File: src/rtl/uop_sequencer.sv
// Microoperation sequencer: drives uOP for the microcoded controller, latches ALU flags,
// and provides run/halt/single-step control with a retire counter. Optional macro: UOP_WATCHDOG_EN.
module uop_sequencer #(
  parameter int unsigned CNT_W     = 16,
  parameter int unsigned UOP_LIMIT = 6
) (
  input  logic             CLK,
  input  logic             RST,
  input  logic             RUN,
  input  logic             STEP_REQ,
  input  logic             RESET_uOP,
  input  logic             READ_FLAGS,
  input  logic             ALU_ZERO,
  input  logic             ALU_COUT,
  output logic [2:0]       uOP,
  output logic             ZERO_FLAG,
  output logic             COUT_FLAG,
  output logic             HALTED,
  output logic             STEP_ACK,
  output logic             INSTR_DONE,
  output logic [CNT_W-1:0] INSTR_COUNT,
  output logic             UOP_ERR
);

  localparam int unsigned UOP_W    = 3;
  localparam logic [UOP_W-1:0] UOP_IDLE  = UOP_W'(7);
  localparam logic [UOP_W-1:0] UOP_FIRST = UOP_W'(0);

`ifdef UOP_WATCHDOG_EN
  localparam bit WD_EN = 1'b1;
`else
  localparam bit WD_EN = 1'b0;
`endif

  typedef enum logic [1:0] {
    S_IDLE,
    S_RUN,
    S_HALT,
    S_STEP
  } state_t;

  state_t state;

  // Runaway microcode: highest allowed uOP reached without the controller ending the instruction.
  logic at_limit;
  logic wd_trip;
  assign at_limit = (uOP == UOP_W'(UOP_LIMIT));
  assign wd_trip  = WD_EN && at_limit && !RESET_uOP;

  always_ff @(posedge CLK or posedge RST) begin
    if (RST) begin
      state       <= S_IDLE;
      uOP         <= UOP_IDLE;
      ZERO_FLAG   <= 1'b0;
      COUT_FLAG   <= 1'b0;
      HALTED      <= 1'b0;
      STEP_ACK    <= 1'b0;
      INSTR_DONE  <= 1'b0;
      INSTR_COUNT <= '0;
      UOP_ERR     <= 1'b0;
    end else begin
      INSTR_DONE <= 1'b0;
      STEP_ACK   <= 1'b0;

      // Flags are captured in every state and survive halt/step.
      if (READ_FLAGS) begin
        ZERO_FLAG <= ALU_ZERO;
        COUT_FLAG <= ALU_COUT;
      end

      case (state)
        S_IDLE: begin
          if (RUN) begin
            state <= S_RUN;
            uOP   <= UOP_FIRST;
          end else begin
            state  <= S_HALT;
            HALTED <= 1'b1;
          end
        end

        S_RUN, S_STEP: begin
          if (RESET_uOP) begin
            INSTR_DONE  <= 1'b1;
            INSTR_COUNT <= INSTR_COUNT + CNT_W'(1);
            if (state == S_STEP) begin
              STEP_ACK <= 1'b1;
              uOP      <= UOP_IDLE;
              state    <= S_HALT;
              HALTED   <= 1'b1;
            end else if (RUN) begin
              uOP <= UOP_FIRST;
            end else begin
              uOP    <= UOP_IDLE;
              state  <= S_HALT;
              HALTED <= 1'b1;
            end
          end else if (wd_trip) begin
`ifdef UOP_WATCHDOG_EN
            UOP_ERR <= 1'b1;
`endif
            // Abort without retiring: restart when running, park when stepping.
            if (state == S_STEP) begin
              uOP    <= UOP_IDLE;
              state  <= S_HALT;
              HALTED <= 1'b1;
            end else begin
              uOP <= UOP_FIRST;
            end
          end else begin
            uOP <= uOP + UOP_W'(1);
          end
        end

        S_HALT: begin
          if (RUN) begin
            state  <= S_RUN;
            uOP    <= UOP_FIRST;
            HALTED <= 1'b0;
          end else if (STEP_REQ) begin
            state  <= S_STEP;
            uOP    <= UOP_FIRST;
            HALTED <= 1'b0;
          end
        end

        default: begin
          state <= S_IDLE;
          uOP   <= UOP_IDLE;
        end
      endcase
    end
  end

endmodule

File: config.mk
export PLATFORM = asap7
export DESIGN_NAME = uop_sequencer
export DESIGN_NICKNAME = d
export VERILOG_FILES = /design/src/rtl/uop_sequencer.sv
export SDC_FILE = /design/constraint.sdc
export NUM_CORES = 1
export LEC_CHECK = 0
export ABC_AREA = 1
export ABC_CLOCK_PERIOD_IN_PS = 470
export BUFFER_PORTS_ARGS = -buffer_cell BUFx2_ASAP7_75t_R
export CAP_MARGIN = 20
export CORE_MARGIN = 2.5
export CORE_UTILIZATION = 39
export CORNER = WC
export DETAILED_ROUTE_END_ITERATION = 16
export MAX_ROUTING_LAYER = M5
export PLACE_DENSITY = 0.72
export SETUP_SLACK_MARGIN = 10.0
export SLEW_MARGIN = 25
export SYNTH_ARGS = -nofsm -noshare
export SYNTH_HDL_FRONTEND = slang
export SYNTH_SLANG_ARGS = --single-unit
File: constraint.sdc
# times in ps, capacitances in fF
create_clock -name CLK -period 470 [get_ports CLK]
set_clock_uncertainty 5 [all_clocks]
set_input_delay 47 -clock CLK [delete_from_list [all_inputs] [get_ports CLK]]
set_output_delay 47 -clock CLK [all_outputs]
set_load 1 [all_outputs]
* Word-level counts from Yosys, hierarchy flattened
Cells that the tools add are included.
Word-level totals: output and inout port bits 25, flip-flop bits (word level) 26, input bits 8, logic and storage cells 48
Cells by class: add/sub/neg operators 2, reduce and logical (&&, ||, !) cells 6, eq/ne operators 7, mux-type cells 25
Operators with widths (number):
- $mux W3 | 6
- $add A16 B1 Y16 const B | 1
- $mux W2 | 6
- $mux W1 | 10
- $pmux W3 S3 | 1
- $ne A3 B3 Y1 const B | 2
- $pmux W2 S3 | 1
- $reduce_and A2 Y1 | 3
- $eq A2 B2 Y1 const B | 2
- $ne A2 B2 Y1 const B | 2
- $add A3 B1 Y3 const B | 1
- $pmux W1 S3 | 1
- $reduce_and A3 Y1 | 1
- $eq A2 B1 Y1 const B | 1
- $logic_not A2 Y1 | 1
- $reduce_or A2 Y1 | 1

* Longest topological paths before layout
Gate-level depths: netlist of the first run.
depth in word-level cells 4, depth in mapped cells 7, mapped depth without buffers 7

* Least setup slack after synthesis of the first run
OpenSTA, ideal clock, no wires.
path type register -> register, start reg INSTR_COUNT[4], end reg INSTR_COUNT[9], cell stages (with the launch flop) 7, data required time 428.0 ps, path slack 130.1 ps, period minus slack after synthesis 339.9 ps, library setup time 37.0 ps, path buffers 0, arrival time 298.0 ps, cell sequence DFFASRHQNx1 > NOR2x2 > NAND2x1 > NOR2x2 > NAND2x1 > NOR2x1 > AOI21x1
On the way: word-level cells in the longest chain between the ends 1
RTL lines:
- start: declaration | RTL line 21 | output logic [CNT_W-1:0] INSTR_COUNT,
- start signal: assignment | RTL line 85 | INSTR_COUNT <= INSTR_COUNT + CNT_W'(1);
- $add A16 B1 Y16 | RTL line 85
Every way passes these cells. A chain may end at the register's enable or synchronous reset.

* Worst setup path after layout of the first run
start reg state[0], end reg INSTR_COUNT[6]
On the way: word-level cells in the longest chain between the ends 3, elaborated cells on any way between the ends 4, those cells by class eq/ne (2); reduce/logical (2)
RTL lines:
- start: declaration | RTL line 42 | state_t state;
- start signal: assignment | RTL line 52 | state <= S_IDLE;
- start signal: assignment | RTL line 74 | state <= S_RUN;
- start signal: assignment | RTL line 77 | state <= S_HALT;
- $eq A2 B2 Y1 or $eq A2 B1 Y1 (tied branches) | RTL line 71 | case (state)
- $reduce_or A2 Y1 * | RTL line 71
- $reduce_and A2 Y1 (no source line) *
Mark *: on every way between the ends. The rest lies on a longest branch, timed or not.

==> impl_metrics.py, run 1 <==
metrics = {
    "run_status": {
        "outcome": "complete, no violations",
    },
    "pwr": {
        "leakage_nw": 241,
        "power.total_uw": 199,
        "ir_worst_vdd_uv": 1860,
        "power.density_nw_per_um2": 7220,
    },
    "sta": {
        "fin_crit_sh": 0.802,
        "slew_violations": 0,
        "rsz0062_at_grt": "no",
        "finalSetupViolCount": 0,
        "tns_ps": 0,
        "max_freq_mhz": 2650,
        "finalCriticalPeriod_ps": 377,
        "tightest_slew_ps": 185,
        "slew_headroom": 0.422,
        "hold_violations": 0,
    },
    "worst_setup_path": {
        "critPathRequiredTime_ps": 517,
        "path_max_fanout": 9,
        "worstSetupEndpointType": "register",
        "crit_arrival_ps": 424,
        "path_class": "register to register",
        "startpoint_type": "register",
        "cp_common_cell": "NOR2x2",
        "crit_path_cell_trace": "NOR2x2, NAND2x2, NOR2x2, AO21x1, AND2x4",
        "critPathSlowestCell": "DFFASRHQNx1",
        "critPathMaxStageDelay_ps": 148,
    },
    "route": {
        "wl_per_cell_um": 1.47,
        "vias_per_cell": 5.08,
        "dr_total_vias": 1377,
        "drt_iter0_markers": 23,
        "drc": 0,
        "wirelength_um": 398,
        "drtPass1Iterations": 3,
        "ant_nets": 0,
    },
    "global_route": {
        "grt_use_m2": 0.0672,
        "grt_util_m3": 0.0626,
        "grt_start_max_net_pins": 27,
        "grt_pass1_vias": 1310,
        "busiest_layer": "M2",
        "grtUsagem4": 0.0114,
        "grt_pass1_wl_um": 647,
        "overflow": 0,
        "grtUsageTotal": 0.0416,
    },
    "layout": {
        "utilization": 0.508,
        "final_common_cell": "BUFx2",
        "final_nets": 226,
        "final_cell_area_um2": 27.6,
        "drive_gt1_frac": 0.341,
        "antenna_cells": 0,
        "syn_to_final_growth_pct": 24.6,
        "layout_common_cells": "BUFx2, INVx1, DFFASRHQNx1, TIEHIx1, NOR2x1",
    },
    "synthesis": {
        "synth_area_leader_cell": "DFFASRHQNx1",
        "synth-xor-area-share": 0.0797,
        "ys_seq_elements": 26,
        "synth-compound-area-share": 0.109,
        "syn_area_per_cell_um2": 0.145,
        "ys_warn_count": 1,
        "yosysTopAreaCellShare": 0.445,
        "yosysSeqAreaShare": 0.445,
        "synth_cells": 153,
        "synth-simple-area-share": 0.277,
        "synthDistinctLibCells": 27,
        "synth_comb_area_leader": "simple AND/OR/NAND/NOR gates",
        "netlist_area_um2": 22.1,
        "synthAdderAreaFrac": 0,
        "synthTopCellsByArea": "DFFASRHQNx1, XOR2x2, INVx1",
    },
    "clock_network": {
        "clockBufferDepth": 2,
        "clock_sinks": 26,
        "cts_buffers": 3,
        "cts.reportedPaths.clkPinSlew_ps": 70,
        "clk_latency_ps": 76,
        "cts.htree.levels": 1,
        "cts_setup_buffers": 0,
        "cts_tree": "built",
        "clockRootBuffer": "BUFx2",
    },
    "run": {
        "cap_violations": 0,
    },
    "floorplanning": {
        "die_y_um": 12.5,
        "row_count": 27,
        "die_width_um": 12.5,
        "placeableCoreArea_um2": 54.3,
        "dieArea_um2": 157,
        "io_pins": 33,
        "start_util": 0.407,
    },
    "placed_design": {
        "numPortBuffers": 31,
        "dpl_cell_area_um2": 26.9,
        "hpwl_um": 334,
        "gp_congestion": 0.500,
    },
    "worst_hold_path": {
        "hold_class": "input port to register",
    },
}
[cell families (layout without fill, tap and decap cells)]
group           Yosys count  after routing
compound gates           22             22
buf+inv                  38             77
other cells               2             27
simple gates             54             54
xor+xnor                 11             11
flops                    26             26
[layer usage]
layer	vias up	wire length [um]
M1	558	-
M2	746	152
M3	53	187
M4	20	31
M5	0	26
M6	0	0
M7	-	0
[state kept, by name (all words and copies together) (netlist names)]
register and cells:
INSTR_COUNT 16, ZERO_FLAG 1, STEP_ACK 1, HALTED 1
state 2, uOP 3, COUT_FLAG 1, INSTR_DONE 1
[stage by stage]
step	hold WS (ps)	instances	setup slack (ps)
after floorplan	51.9	178	130
after global placement	76.2	261	106
after detailed placement	77.1	261	99.3
after CTS	2.93	271	89.5
after global routing	2.19	271	71.1
final	6.56	271	93.0
[final timing paths]
| kind | from | end | slack [ps] | cells past startpoint |
|---|---|---|---|---|
| max in group asynchronous | RST | uOP[2]$_DFFE_PP1P_ | 341 | 3 |
| hold reg to reg | HALTED$_DFFE_PP0P_ | HALTED$_DFFE_PP0P_ | 74 | 1 |
| hold / removal | RESET_uOP | uOP[2]$_DFFE_PP1P_ | 7 | 4 |
| setup reg to reg | state[0]$_DFFE_PP0P_ | INSTR_COUNT[6]$_DFFE_PP0P_ | 93 | 5 |
| setup / recovery | state[0]$_DFFE_PP0P_ | INSTR_COUNT[6]$_DFFE_PP0P_ | 93 | 5 |
| min in group asynchronous | RST | INSTR_COUNT[14]$_DFFE_PP0P_ | 21 | 3 |
[power breakdown]
part / total, mW / switching (mW) / internal [mW]
clock: 0.0217 / 0.0157 / 0.00599
sequential: 0.0831 / 0.0167 / 0.0663
combinational: 0.0943 / 0.0504 / 0.0437
total: 0.199 / 0.0829 / 0.116
[cells in the mapped netlist]
master	count
OAI21x1	5
OR3x1	2
AO21x1	5
NAND2x1	14
OAI22x1	1
AO21x2	1
DFFASRHQNx1	26
NOR3x1	3
INVx1	31
NAND2x2	1
AND2x4	1
AOI21x1	5
XOR2x2	11
BUFx2	1
AND2x2	3
INVx2	5
TIELOx1	1
NAND3x1	8
NOR2x1	15
BUFx6f	1
OA21x2	3
AND3x1	1
AOI22x1	1
OA211x2	1
NAND3x2	1
TIEHIx1	1
NOR2x2	5
[timing repair]
item                                   CTS  global route
endpoints found under the hold margin   24             0
resized for setup                        0             0
hold buffers                             6             0
[final cells by class]
| cell class | instances | area, um^2 |
|---|---|---|
| Fill cell | 327 | 26.7 |
| Timing Repair Buffer | 37 | 2.70 |
| Sequential cell | 26 | 9.86 |
| Clock inverter | 1 | 0.0729 |
| Clock buffer | 3 | 0.219 |
| Tie cell | 27 | 1.18 |
| Multi-Input combinational cell | 87 | 10.3 |
| Inverter | 36 | 1.66 |
| Tap cell | 54 | 1.57 |
[worst max-delay path, delay by kind of cell, from the launching register on]
family,cells,cell delay [ps]
AO/OA/AOI/OAI,1,37
flip-flops,1,148
AND/OR/NAND/NOR,4,160
Power figures use the tool's default switching activity.
==> run 2: changes to the inputs <==
Settings changed: ABC_CLOCK_PERIOD_IN_PS 470 to 350.
Clock period 470 ps to 350 ps, I/O delays scaled along.
==> run 2 against run 1 <==
Compared with the run above:
- non-clock buffer count grew 26
- critical path depth is the same
- critical path type unchanged
- critical endpoint is now INSTR_COUNT[14]$_DFFE_PP0P_
- maximum frequency is 9.4% higher
- combinational power increased by 65%
- die area stayed put
- sequential share of layout area down 3.0 points
- worst setup slack got worse by 88 ps
- clock power up 34%
- via count increased by 6.0%
- count of clock-buffer cells in the layout unchanged
- worst hold slack gained 6.2 ps
- core utilization up 4.7 points
==> impl_metrics.py, run 2 (synthesis results as in run 1) <==
metrics = {
    "route": {
        "wl_m2_um": 143,
        "wirelength_um": 402,
        "wl_per_cell_um": 1.35,
        "drt_iter0_markers": 17,
        "drc": 0,
        "vias_per_cell": 4.92,
        "ant_nets": 0,
        "drtPass1Iterations": 4,
        "wl_m4_um": 35,
        "dr_total_vias": 1460,
        "wl_m3_um": 199,
    },
    "run_status": {
        "outcome": "complete, no violations",
    },
    "clock_network": {
        "clockRootBuffer": "BUFx2",
        "clock_sinks": 26,
        "cts.htree.levels": 1,
        "cts.reportedPaths.clkPinSlew_ps": 69,
        "cts_tree": "built",
        "cts_buffers": 3,
        "clk_latency_ps": 76,
        "clockBufferDepth": 2,
    },
    "worst_setup_path": {
        "timing.rr.start": "state[0]$_DFFE_PP0P_",
        "path_class": "register to register",
        "worstSetupEndpointType": "register",
        "crit_arrival_ps": 392,
        "startpoint_type": "register",
        "rrSetupSlack_ps": 5,
        "worstReg2RegEnd": "INSTR_COUNT[14]$_DFFE_PP0P_",
        "path_max_fanout": 8,
        "critPathRequiredTime_ps": 397,
        "rr_worst_depth": 5,
    },
    "pwr": {
        "power.density_nw_per_um2": 9720,
        "power.total_uw": 293,
        "leakage_nw": 288,
        "ir_worst_vdd_uv": 2780,
    },
    "layout": {
        "fill_cells": 305,
        "layout_common_cells": "BUFx2, INVx1, DFFASRHQNx1, TIEHIx1, NOR2x1",
        "drive_gt1_frac": 0.444,
        "largest_reg_flops": 16,
        "top_register": "INSTR_COUNT",
        "antenna_cells": 0,
        "syn_to_final_growth_pct": 36.2,
        "final_common_cell": "BUFx2",
        "final_cell_area_um2": 30.1,
        "top_regs": "INSTR_COUNT (16), uOP (3), state (2)",
        "final_nets": 252,
    },
    "sta": {
        "max_freq_mhz": 2900,
        "fin_crit_sh": 0.985,
        "finalCriticalPeriod_ps": 345,
        "hold_violations": 0,
        "slew_headroom": 0.583,
        "slew_violations": 0,
        "finalSetupViolCount": 0,
        "tightest_slew_ps": 133,
        "rsz0062_at_grt": "yes",
    },
    "placed_design": {
        "dpl_cell_area_um2": 27.4,
        "gp_congestion": 0.504,
        "numPortBuffers": 31,
        "hpwl_um": 341,
    },
    "global_route": {
        "grt_pass1_vias": 1420,
        "grt_start_max_net_pins": 20,
        "overflow": 0,
        "grtUsageTotal": 0.0439,
        "grt_pass1_wl_um": 673,
    },
    "floorplanning": {
        "die_width_um": 12.5,
        "dieArea_um2": 157,
        "start_util": 0.407,
        "die_y_um": 12.5,
        "placeableCoreArea_um2": 54.3,
        "io_pins": 33,
        "row_count": 27,
    },
    "worst_hold_path": {
        "hold_class": "input port to register",
        "min_from": "STEP_REQ",
        "hold_path_end": "state[1]$_DFFE_PP0P_",
        "min_path_cells": 4,
    },
    "run": {
        "cap_violations": 0,
    },
}
-- run 2: layout make-up --
cell class | count | area [um^2] | area share
timing repair buffer | 63 | 4.80 | 0.159
clock inverter | 1 | 0.0729 | 0.00242
sequential | 26 | 9.86 | 0.327
multi-input combinational | 87 | 10.7 | 0.357
tie | 27 | 1.18 | 0.0392
clock buffer | 3 | 0.219 | 0.00726
inverter | 36 | 1.69 | 0.0561
tap | 54 | 1.57 | 0.0522
-- run 2: critical path, stage by stage, from the launching register on --
cell and delay, ps:
DFFASRHQNx1 124, NOR2x2 53, BUFx6f 42, NAND3x2 18
NOR3x1 23, XOR2x2 55
-- run 2: power by group --
group / internal [mW] / total, mW / leakage, nW / switching [mW]
Clock: 0.00804 / 0.0291 / 3.89 / 0.0210
Sequential: 0.0890 / 0.108 / 62.5 / 0.0190
Combinational: 0.0749 / 0.156 / 221 / 0.0806
Total: 0.172 / 0.293 / 288 / 0.121
-- run 2: how the worst max path moves through the flow --
stage	cells after the start	endpoint	startpoint	slack, ps
2_1_floorplan	6	INSTR_COUNT[9]$_DFFE_PP0P_	INSTR_COUNT[4]$_DFFE_PP0P_	10
3_3_place_gp	5	INSTR_COUNT[6]$_DFFE_PP0P_	state[0]$_DFFE_PP0P_	13
3_5_place_dp	5	INSTR_COUNT[7]$_DFFE_PP0P_	INSTR_COUNT[0]$_DFFE_PP0P_	8
4_1_cts	4	INSTR_COUNT[8]$_DFFE_PP0P_	state[0]$_DFFE_PP0P_	3
5_1_grt	4	INSTR_COUNT[8]$_DFFE_PP0P_	state[0]$_DFFE_PP0P_	-10
6_report	5	INSTR_COUNT[14]$_DFFE_PP0P_	state[0]$_DFFE_PP0P_	5
-- run 2: stage by stage --
step                hold slack, ps  std cells  worst slack, ps  setup TNS (ps)   util
global placement              66.8        269             12.6               0  0.505
detailed placement            67.4        269             8.24               0  0.505
global route                  5.90        297            -9.62           -40.2  0.555
floorplan                     39.9        178             10.1               0      -
finish                        12.7        297             5.30               0  0.555
CTS                           1.03        289             3.41               0  0.540
-- run 2: metal layers --
metal | vias to the layer above | global-route usage | share of wire
M4 | 21 | 0.0117 | 0.087
M5 | 0 | 0.0146 | 0.057
M6 | 0 | - | 0
M7 | - | - | 0
M3 | 61 | 0.0703 | 0.50
M2 | 769 | 0.0670 | 0.36
M1 | 609 | - | -
-- run 2: what timing repair did --
item / 4_1_cts / 5_1_grt
pin swaps: 5 / 5
resized for setup: 4 / 8
gates cloned: 0 / 0
hold buffers: 10 / 1
setup buffers: 6 / 7
setup endpoints to repair: 9 / 19
endpoints found under the hold margin: 23 / 2
==> run 3: changes to the inputs <==
Settings changed: ABC_CLOCK_PERIOD_IN_PS 350 to 386.
Clock period 350 ps to 386 ps, I/O delays scaled along.
==> run 3 against run 2 <==
Compared with the run above:
- combinational power decreased by 21%
- non-clock buffer count is 21 lower
- worst hold slack lost 1.8 ps
- wire length shrank 2.7%
- count of clock-buffer cells in the layout rose by 1
- sequential power decreased by 9%
- critical endpoint is now INSTR_COUNT[7]$_DFFE_PP0P_
==> impl_metrics.py, run 3 (synthesis results as in run 1) <==
metrics = {
    "placed_design": {
        "gp_congestion": 0.518,
        "hpwl_um": 326,
        "dp_worst_setup_slack_ps": 30.8,
        "dpl_cell_area_um2": 27.1,
        "numPortBuffers": 31,
    },
    "worst_setup_path": {
        "cp_common_cell": "NAND2x1",
        "critPathMaxStageDelay_ps": 114,
        "timing.rr.start": "INSTR_COUNT[0]$_DFFE_PP0P_",
        "startpoint_type": "register",
        "worstReg2RegEnd": "INSTR_COUNT[7]$_DFFE_PP0P_",
        "rrSetupSlack_ps": 31,
        "path_class": "register to register",
        "path_max_fanout": 5,
        "critPathSlowestCell": "DFFASRHQNx1",
        "crit_path_cell_trace": "NOR2x1, NAND2x1, NOR2x2, NAND2x1, XOR2x2",
        "crit_family": "simple AND/OR/NAND/NOR gates",
        "critPathRequiredTime_ps": 432,
        "worstSetupEndpointType": "register",
        "startpoint": "INSTR_COUNT[0]$_DFFE_PP0P_",
        "rr_worst_depth": 5,
        "timing.critical_path.buf_inv": 0,
        "crit_arrival_ps": 401,
    },
    "route": {
        "ant_nets": 0,
        "drtPass1Iterations": 4,
        "vias_per_cell": 5.00,
        "wl_per_cell_um": 1.42,
        "drc": 0,
        "dr_total_vias": 1380,
        "drt_iter0_markers": 10,
        "wirelength_um": 391,
    },
    "floorplanning": {
        "io_pins": 33,
        "dieArea_um2": 157,
        "die_y_um": 12.5,
        "die_width_um": 12.5,
        "row_count": 27,
        "placeableCoreArea_um2": 54.3,
        "start_util": 0.407,
    },
    "sta": {
        "rsz0062_at_grt": "no",
        "tns_ps": 0,
        "finalCriticalPeriod_ps": 355,
        "max_freq_mhz": 2810,
        "holdWs_ps": 10.9,
        "slew_violations": 0,
        "tightest_slew_ps": 180,
        "hold_violations": 0,
        "slew_headroom": 0.438,
        "fin_crit_sh": 0.920,
        "fin_ws_ps": 30.7,
        "finalSetupViolCount": 0,
    },
    "global_route": {
        "grt_pass1_wl_um": 653,
        "grtUsageTotal": 0.0419,
        "overflow": 0,
        "grt_pass1_vias": 1365,
        "grt_start_max_net_pins": 27,
    },
    "worst_hold_path": {
        "hold_class": "input port to register",
        "min_path_cells": 3,
        "min_from": "READ_FLAGS",
        "hold_path_end": "ZERO_FLAG$_DFFE_PP0P_",
    },
    "layout": {
        "final_cell_area_um2": 28.1,
        "syn_to_final_growth_pct": 26.7,
        "layout_common_cells": "BUFx2, INVx1, DFFASRHQNx1, TIEHIx1, NOR2x1",
        "drive_gt1_frac": 0.356,
        "top_regs": "INSTR_COUNT (16), uOP (3), state (2)",
        "fill_cells": 298,
        "final_nets": 231,
        "top_register": "INSTR_COUNT",
        "final_common_cell": "BUFx2",
        "largest_reg_flops": 16,
        "antenna_cells": 0,
    },
    "pwr": {
        "power.total_uw": 253,
        "ir_worst_vdd_uv": 2290,
        "leakage_nw": 249,
        "power.density_nw_per_um2": 9000,
    },
    "clock_network": {
        "cts_buffers": 3,
        "clockBufferDepth": 2,
        "clock_sinks": 26,
        "cts.htree.levels": 1,
        "cts_tree": "built",
        "clk_latency_ps": 75,
        "clockRootBuffer": "BUFx2",
        "cts_resized": 0,
        "cts.reportedPaths.clkPinSlew_ps": 67,
    },
    "run_status": {
        "outcome": "complete, no violations",
    },
    "run": {
        "cap_violations": 0,
    },
}
[run 3: cell types whose count changed in the layout (fill, tap and decap cells not counted), sizes merged]
cell / before / now
BUF: 66 / 46
INV: 37 / 36
[run 3: cell type report]
cell class	instances	area, um^2	area share
multi-input cells	87	10.3	0.368
flip-flops and latches	26	9.86	0.351
repair buffers	42	3.06	0.109
inverters	36	1.66	0.0593
well taps	54	1.57	0.0561
tie cells	27	1.18	0.0421
clock buffers	4	0.394	0.0140
[run 3: tightest hold or removal path, cell delays in order]
cell    delay (ps)
BUFx2           29
AO21x1          31
BUFx2           27
[run 3: what timing repair did]
item	CTS	global route
endpoints found under the setup margin	0	2
setup buffers	0	1
hold endpoints to repair	27	0
hold buffers	7	0
[run 3: report_power, final]
part           internal [mW]  total (mW)  switching, mW
combinational         0.0570       0.123         0.0655
clock                 0.0131      0.0316         0.0184
sequential            0.0807      0.0983         0.0175
total                  0.151       0.253          0.101
[run 3: worst max-delay path by stage]
stage | endpoint | cells after the start
2_1_floorplan | INSTR_COUNT[9]$_DFFE_PP0P_ | 6
3_3_place_gp | INSTR_COUNT[7]$_DFFE_PP0P_ | 5
3_5_place_dp | INSTR_COUNT[7]$_DFFE_PP0P_ | 5
4_1_cts | INSTR_COUNT[7]$_DFFE_PP0P_ | 5
5_1_grt | INSTR_COUNT[9]$_DFFE_PP0P_ | 6
6_report | INSTR_COUNT[7]$_DFFE_PP0P_ | 5
[run 3: layer usage]
metal	global-route usage	routed length [um]
M3	0.0656	193
M4	0.0117	39
M5	0.0130	20
M2	0.0662	137
M7	-	0
M6	-	0
[run 3: metrics by stage]
| step | std cells | utilization |
|---|---|---|
| 2_1_floorplan | 178 | - |
| 3_3_place_gp | 264 | 0.498 |
| 3_5_place_dp | 264 | 0.498 |
| 4_1_cts | 275 | 0.515 |
| 5_1_grt | 276 | 0.516 |
| 6_report | 276 | 0.516 |
